File: config.mk
export PLATFORM = ihp-sg13g2
export DESIGN_NAME = cpu_datapath
export DESIGN_NICKNAME = d
export VERILOG_FILES = /design/src/rtl/cpu_datapath.sv
export SDC_FILE = /design/constraint.sdc
export NUM_CORES = 2
export LEC_CHECK = 0
export BUFFER_PORTS_ARGS = -buffer_cell sg13g2_buf_2
export CAP_MARGIN = 10
export CORE_ASPECT_RATIO = 1.5
export CORE_MARGIN = 20
export CORE_UTILIZATION = 55
export CTS_CLUSTER_SIZE = 7
export DETAILED_ROUTE_END_ITERATION = 7
export GPL_ROUTABILITY_DRIVEN = 0
export PLACE_DENSITY_LB_ADDON = 0.05
export SYNTH_ARGS = -nofsm -noshare
export SYNTH_HDL_FRONTEND = slang
export SYNTH_SLANG_ARGS = --single-unit
export TNS_END_PERCENT = 1
File: constraint.sdc
create_clock -name clk -period 5.3 [get_ports clk]
set_input_delay 0.53 -clock clk [delete_from_list [all_inputs] [get_ports clk]]
set_output_delay 0.53 -clock clk [all_outputs]
set_load 0.05 [all_outputs]
File: src/rtl/cpu_datapath.sv
// -----------------------------------------------------------------------------
// cpu_datapath
// Datapath for the small 8-bit teaching processor. It holds the program
// counter, instruction register, 16x8 register file, a 4-function ALU and an
// internal 256x8 data memory. A separate controller sequences it through the
// control inputs below.
//
// Ports
//   clk, rst                     clock; synchronous active-high reset
//   PC_clr, PC_inc, PC_ld        PC clear / increment / jump to IR[7:0]
//   I_rd, IR_ld                  instruction fetch enables (both needed to load IR)
//   I_addr      (out, 8)         instruction memory address (= PC)
//   I_data      (in, 16)         instruction memory read data
//   instruction (out, 16)        current IR contents
//   D_addr, D_rd, D_wr           data memory address / read / write
//   RF_W_data   (in, 8)          immediate write data
//   RF_s1, RF_s0                 RF write source: 00 ALU, 01 mem, 10 imm, 11 zero
//   RF_W_addr, RF_W_wr           RF write port
//   RF_Rp_addr/rd, RF_Rq_addr/rd RF read ports (data forced to 0 when not read)
//   alu_s1, alu_s0               ALU op: 00 pass Rp, 01 add, 10 sub, 11 not Rp
//   RF_Rp_zero  (out)            Rp port reads a zero register
//   dbg_addr, dbg_data           combinational register file peek
//   pc          (out, 8)         current PC
// -----------------------------------------------------------------------------
module cpu_datapath (
    input  logic        clk,
    input  logic        rst,
    input  logic        PC_clr,
    input  logic        PC_inc,
    input  logic        PC_ld,
    input  logic        I_rd,
    input  logic        IR_ld,
    output logic [7:0]  I_addr,
    input  logic [15:0] I_data,
    output logic [15:0] instruction,
    input  logic [7:0]  D_addr,
    input  logic        D_rd,
    input  logic        D_wr,
    input  logic [7:0]  RF_W_data,
    input  logic        RF_s1,
    input  logic        RF_s0,
    input  logic [3:0]  RF_W_addr,
    input  logic        RF_W_wr,
    input  logic [3:0]  RF_Rp_addr,
    input  logic        RF_Rp_rd,
    input  logic [3:0]  RF_Rq_addr,
    input  logic        RF_Rq_rd,
    input  logic        alu_s1,
    input  logic        alu_s0,
    output logic        RF_Rp_zero,
    input  logic [3:0]  dbg_addr,
    output logic [7:0]  dbg_data,
    output logic [7:0]  pc
);

    logic [7:0]  pc_q;
    logic [15:0] ir_q;
    logic [7:0]  regs [16];
    logic [7:0]  dmem [256];

    logic [7:0]  rp_data;
    logic [7:0]  rq_data;
    logic [7:0]  alu_result;
    logic [7:0]  mem_rdata;
    logic [7:0]  rf_wdata;

    // Program counter: clear beats jump beats increment; 8-bit add wraps 255 -> 0.
    always_ff @(posedge clk) begin
        if (rst) begin
            pc_q <= 8'h00;
        end else if (PC_clr) begin
            pc_q <= 8'h00;
        end else if (PC_ld) begin
            pc_q <= ir_q[7:0];
        end else if (PC_inc) begin
            pc_q <= pc_q + 8'h01;
        end
    end

    // Instruction register: I_data is addressed by the pre-edge PC, so a
    // fetch combined with PC_inc captures the word at the old PC.
    always_ff @(posedge clk) begin
        if (rst) begin
            ir_q <= 16'h0000;
        end else if (IR_ld && I_rd) begin
            ir_q <= I_data;
        end
    end

    // Register file write port; reads are asynchronous and see pre-edge
    // contents, so there is no write-to-read bypass.
    always_ff @(posedge clk) begin
        if (rst) begin
            for (int i = 0; i < 16; i++) begin
                regs[i] <= 8'h00;
            end
        end else if (RF_W_wr) begin
            regs[RF_W_addr] <= rf_wdata;
        end
    end

    // Data memory keeps its contents across reset; a write coinciding with
    // reset is dropped.
    always_ff @(posedge clk) begin
        if (!rst && D_wr) begin
            dmem[D_addr] <= rp_data;
        end
    end

    // Read ports, ALU and write-source select are all combinational.
    always_comb begin
        rp_data    = RF_Rp_rd ? regs[RF_Rp_addr] : 8'h00;
        rq_data    = RF_Rq_rd ? regs[RF_Rq_addr] : 8'h00;
        mem_rdata  = D_rd ? dmem[D_addr] : 8'h00;

        alu_result = rp_data;
        case ({alu_s1, alu_s0})
            2'b00:   alu_result = rp_data;
            2'b01:   alu_result = rp_data + rq_data;
            2'b10:   alu_result = rp_data - rq_data;
            default: alu_result = ~rp_data;
        endcase

        rf_wdata = alu_result;
        case ({RF_s1, RF_s0})
            2'b00:   rf_wdata = alu_result;
            2'b01:   rf_wdata = mem_rdata;
            2'b10:   rf_wdata = RF_W_data;
            default: rf_wdata = 8'h00;
        endcase
    end

    assign RF_Rp_zero  = RF_Rp_rd && (regs[RF_Rp_addr] == 8'h00);
    assign dbg_data    = regs[dbg_addr];
    assign pc          = pc_q;
    assign I_addr      = pc_q;
    assign instruction = ir_q;

endmodule

==> summary by stage <==
Status
The flow ran to the end, and the final reports show no timing, DRC or antenna violations.

Die
The boundary pin count is 105. The die boundary height is 762 um. The initial core utilization is 55.3%. The die width is 521 um.

The die area is 397000 um^2. The count of standard-cell rows is 190. The number of well taps is 0. After floorplanning, the core was sized to cover 345000 um^2.

Placement
After legalization and detailed placement, the total HPWL measured 339000 um. Buffers placed on the I/O ports in this run total 104. The cell area after placement is 206000 um^2. Timing analysis after detailed placement gives a worst setup slack of 912 ps.

Synthesis
The sequential cell area fraction in the yosys report is 56.4%. The flop and latch count out of synthesis is 2200. The most used flip-flop cell after synthesis is dfrbpq_1. The netlist uses 40 different library cells. The number of instances in the synthesized netlist is 8935. For this run, the number of Yosys warnings is 1. A synthesized cell averages 21.4 um^2. The mapped cell area is 191000 um^2.

Drt
In this run the remaining antenna-violating nets after routing total 0. In the routed layout, each cell is associated on average with a via count of 6.51. The first detailed-routing pass ran for 5 iterations. The final wirelength is 439000 um.

After detailed routing, the number of remaining DRC violations is 0. The detailed router finished its first iteration with 5380 violations. The total number of vias is 75428. The wire length per cell is 37.9 um.

Power and ir drop
Of the total power, the clock network draws 40.1%. Dividing total power by cell area gives a power density of 179 nW/um^2. The switching part of the total power is 15.2%. For this design the total switching power over the nets is 6.11 mW. The combinational cell fraction of total power is 3.7%.

For this design the static power due to leakage is 8990 nW. The internal power contribution is 34.1 mW. The sequential fraction of design power is 56.2%. Across the VDD grid, the largest voltage drop is 0.00764 V.

CTS
The maximum level of the CTS H-tree is 6. Counting every sink on the clock net gives 2200. The TritonCTS clock tree is built. The number of cells upsized or downsized after cts is 0.

The post-CTS setup repair buffer count is 0. The clock slew at the register clock pins of the worst setup and hold paths is 20 ps. Counting along the longest clock path gives a buffer depth of 4.

Buffers inserted during clock tree synthesis total 388. Hold repair after CTS inserted 0 buffers. The insertion delay to the later sink of the worst-skew pair is 440 ps.

The tree is rooted in a buf_16.

Global route
The overall fraction of global-route tracks in use is 13.8%. The wire length of the first global-routing pass is 625000 um. The remaining global-route overflow is 0. The number of antenna violations at the first check in global routing was 10. The maximum number of pins on one net before global-route repair is 9.

The via count of the first global-routing pass was 73613.

Timing
The smallest clock period supported by the final layout is computed as 3970 ps. The final critical-path share of the clock period is 74.8%. The number of max-fanout violations in the final report is 0. Setup repair after global routing left no endpoint under its margin.

For the pin with the worst max-slew slack, the measured transition is 1200 ps. The tightest slew margin relative to the limit is 52.1%. The max-slew violation count was 0. The worst setup skew after layout is 13.7 ps.

Setup violations remaining at the end of the flow were counted as 0. The post-layout worst setup margin is 1330 ps. The total negative slack for setup checks is 0 ps. The final number of hold-violating endpoints is 0. The achievable frequency is 252 MHz.

Critical path
The reg-to-reg setup timing slack is 1890 ps. STA puts the critical path data required time at 5600 ps. By startpoint and endpoint, the worst setup path is classified as in -> reg. The startpoint identified for the worst register-to-register timing path is regs[6][1]$_SDFFCE_PN0P_. The worst setup path is launched from an input pin. STA classifies the critical path endpoint as a flop. The depth of the worst register-to-register path is 15. For the worst setup path, the data arrival time is 4270 ps. The endpoint identified for the worst register-to-register timing path is regs[9][7]$_SDFFCE_PN0P_. The largest fanout of any net on the critical path is 8.

Hold path
The cell depth of the worst hold path is 3. The path category of the worst min-delay check is in -> reg. The startpoint identified for the worst hold timing path is I_data[3]. The path with the worst hold slack has its endpoint at instruction[3]$_SDFFE_PP0P_.

Cells and area
The share of layout cells above drive strength 1 is 5.20%. In the layout the commonest cells are dfrbpq_1 (2200), tiehi (2200), nand2_1 (1969). Relative to the synthesized area, the layout overhead comes to 17.4%. The repair_antennas step left the layout with diodes totalling 0. The number of nets in the finished design is 11640. The post-route cell area is 224000 um^2.

Run
The tool flagged a number of max-cap violations equal to 0.
-- state kept, by name, indices dropped and copies added (netlist names) --
name / count
I_addr: 8
regs: 128
dmem: 2048
instruction: 16
-- routing by layer --
| layer | track usage, % | vias up | wire [um] |
|---|---|---|---|
| Metal5 | 0 | - | 249 |
| Metal2 | 36.6 | 36324 | 241000 |
| Metal1 | - | 36805 | - |
| Metal4 | 0.870 | 25 | 24400 |
| Metal3 | 19.5 | 2274 | 173000 |
-- cells in the mapped netlist (all sizes together), types with 5 or more instances --
cell type	count	area (um^2)
nor2	75	552
nand3	17	154
xor2	7	102
buf	1208	10100
or2	5	50.8
o21ai	1721	15600
inv	25	143
dfrbpq	2200	108000
nand4	16	174
mux4	748	28500
nor3	30	272
and2	63	577
a22oi	64	694
a221oi	7	102
a21oi	61	553
mux2	511	9280
nor2b	88	809
xnor2	19	276
nand2b	82	749
nand2	1969	14300
-- power by group through the flow --
| stage | Combinational, mW | Clock (mW) | Sequential (mW) |
|---|---|---|---|
| final | 1.49 | 16.1 | 22.6 |
| after global routing | 1.58 | 16.7 | 22.6 |
| after CTS | 1.45 | 16.1 | 22.6 |
| after detailed placement | 1.45 | 0 | 22.8 |
| after global placement | 1.44 | 0 | 22.8 |
| after floorplan | 1.19 | 0 | 22.8 |
-- cell families after synthesis --
logic type | Yosys count | share of synthesized area [%]
multiplexers | 1259 | 19.8
XOR/XNOR | 26 | 0.198
flip-flops | 2200 | 56.4
AO/OA/AOI/OAI | 1857 | 8.91
AND/OR/NAND/NOR | 2359 | 9.32
buffers and inverters | 1233 | 5.37
other | 1 | 0.00380
-- critical path, stage by stage --
cell and delay, ps:
buf_2 240, buf_1 350, buf_2 210, buf_2 210
buf_1 300, mux4_1 310, mux4_1 250, a22oi_1 300
nand4_1 380, o21ai_1 410, and2_1 170, a21oi_1 130
buf_1 170, buf_1 160, nand2_1 70, o21ai_1 60
-- stage by stage --
| stage | cells | power (mW) | hold WS, ps | util, % |
|---|---|---|---|---|
| after floorplan | 11134 | 24.0 | 262 | - |
| after global placement | 11186 | 24.3 | 270 | 59.8 |
| after detailed placement | 11186 | 24.3 | 275 | 59.8 |
| after CTS | 11580 | 40.2 | 100 | 64.9 |
| after global routing | 11580 | 40.9 | 104 | 64.9 |
| final | 11580 | 40.3 | 264 | 64.9 |
-- worst max path at each step --
stage                        startpoint                   endpoint  slack (ps)
final                         D_addr[0]  regs[15][2]$_SDFFCE_PN0P_        1330
after global placement        D_addr[0]  regs[15][2]$_SDFFCE_PN0P_         940
after global routing          D_addr[0]  regs[15][2]$_SDFFCE_PN0P_        1260
after floorplan           RF_Rp_addr[2]                 RF_Rp_zero        2260
after detailed placement      D_addr[0]  regs[10][2]$_SDFFCE_PN0P_         910
after CTS                     D_addr[0]  regs[10][2]$_SDFFCE_PN0P_        1490
-- layout make-up --
type	count	area [um^2]
fillers	15944	121000
multi-input cells	5501	73000
tie cells	2200	16000
repair buffers	1260	9600
inverters	25	143
flip-flops and latches	2200	108000
clock buffers	394	17900
Power figures use the tool's default switching activity.
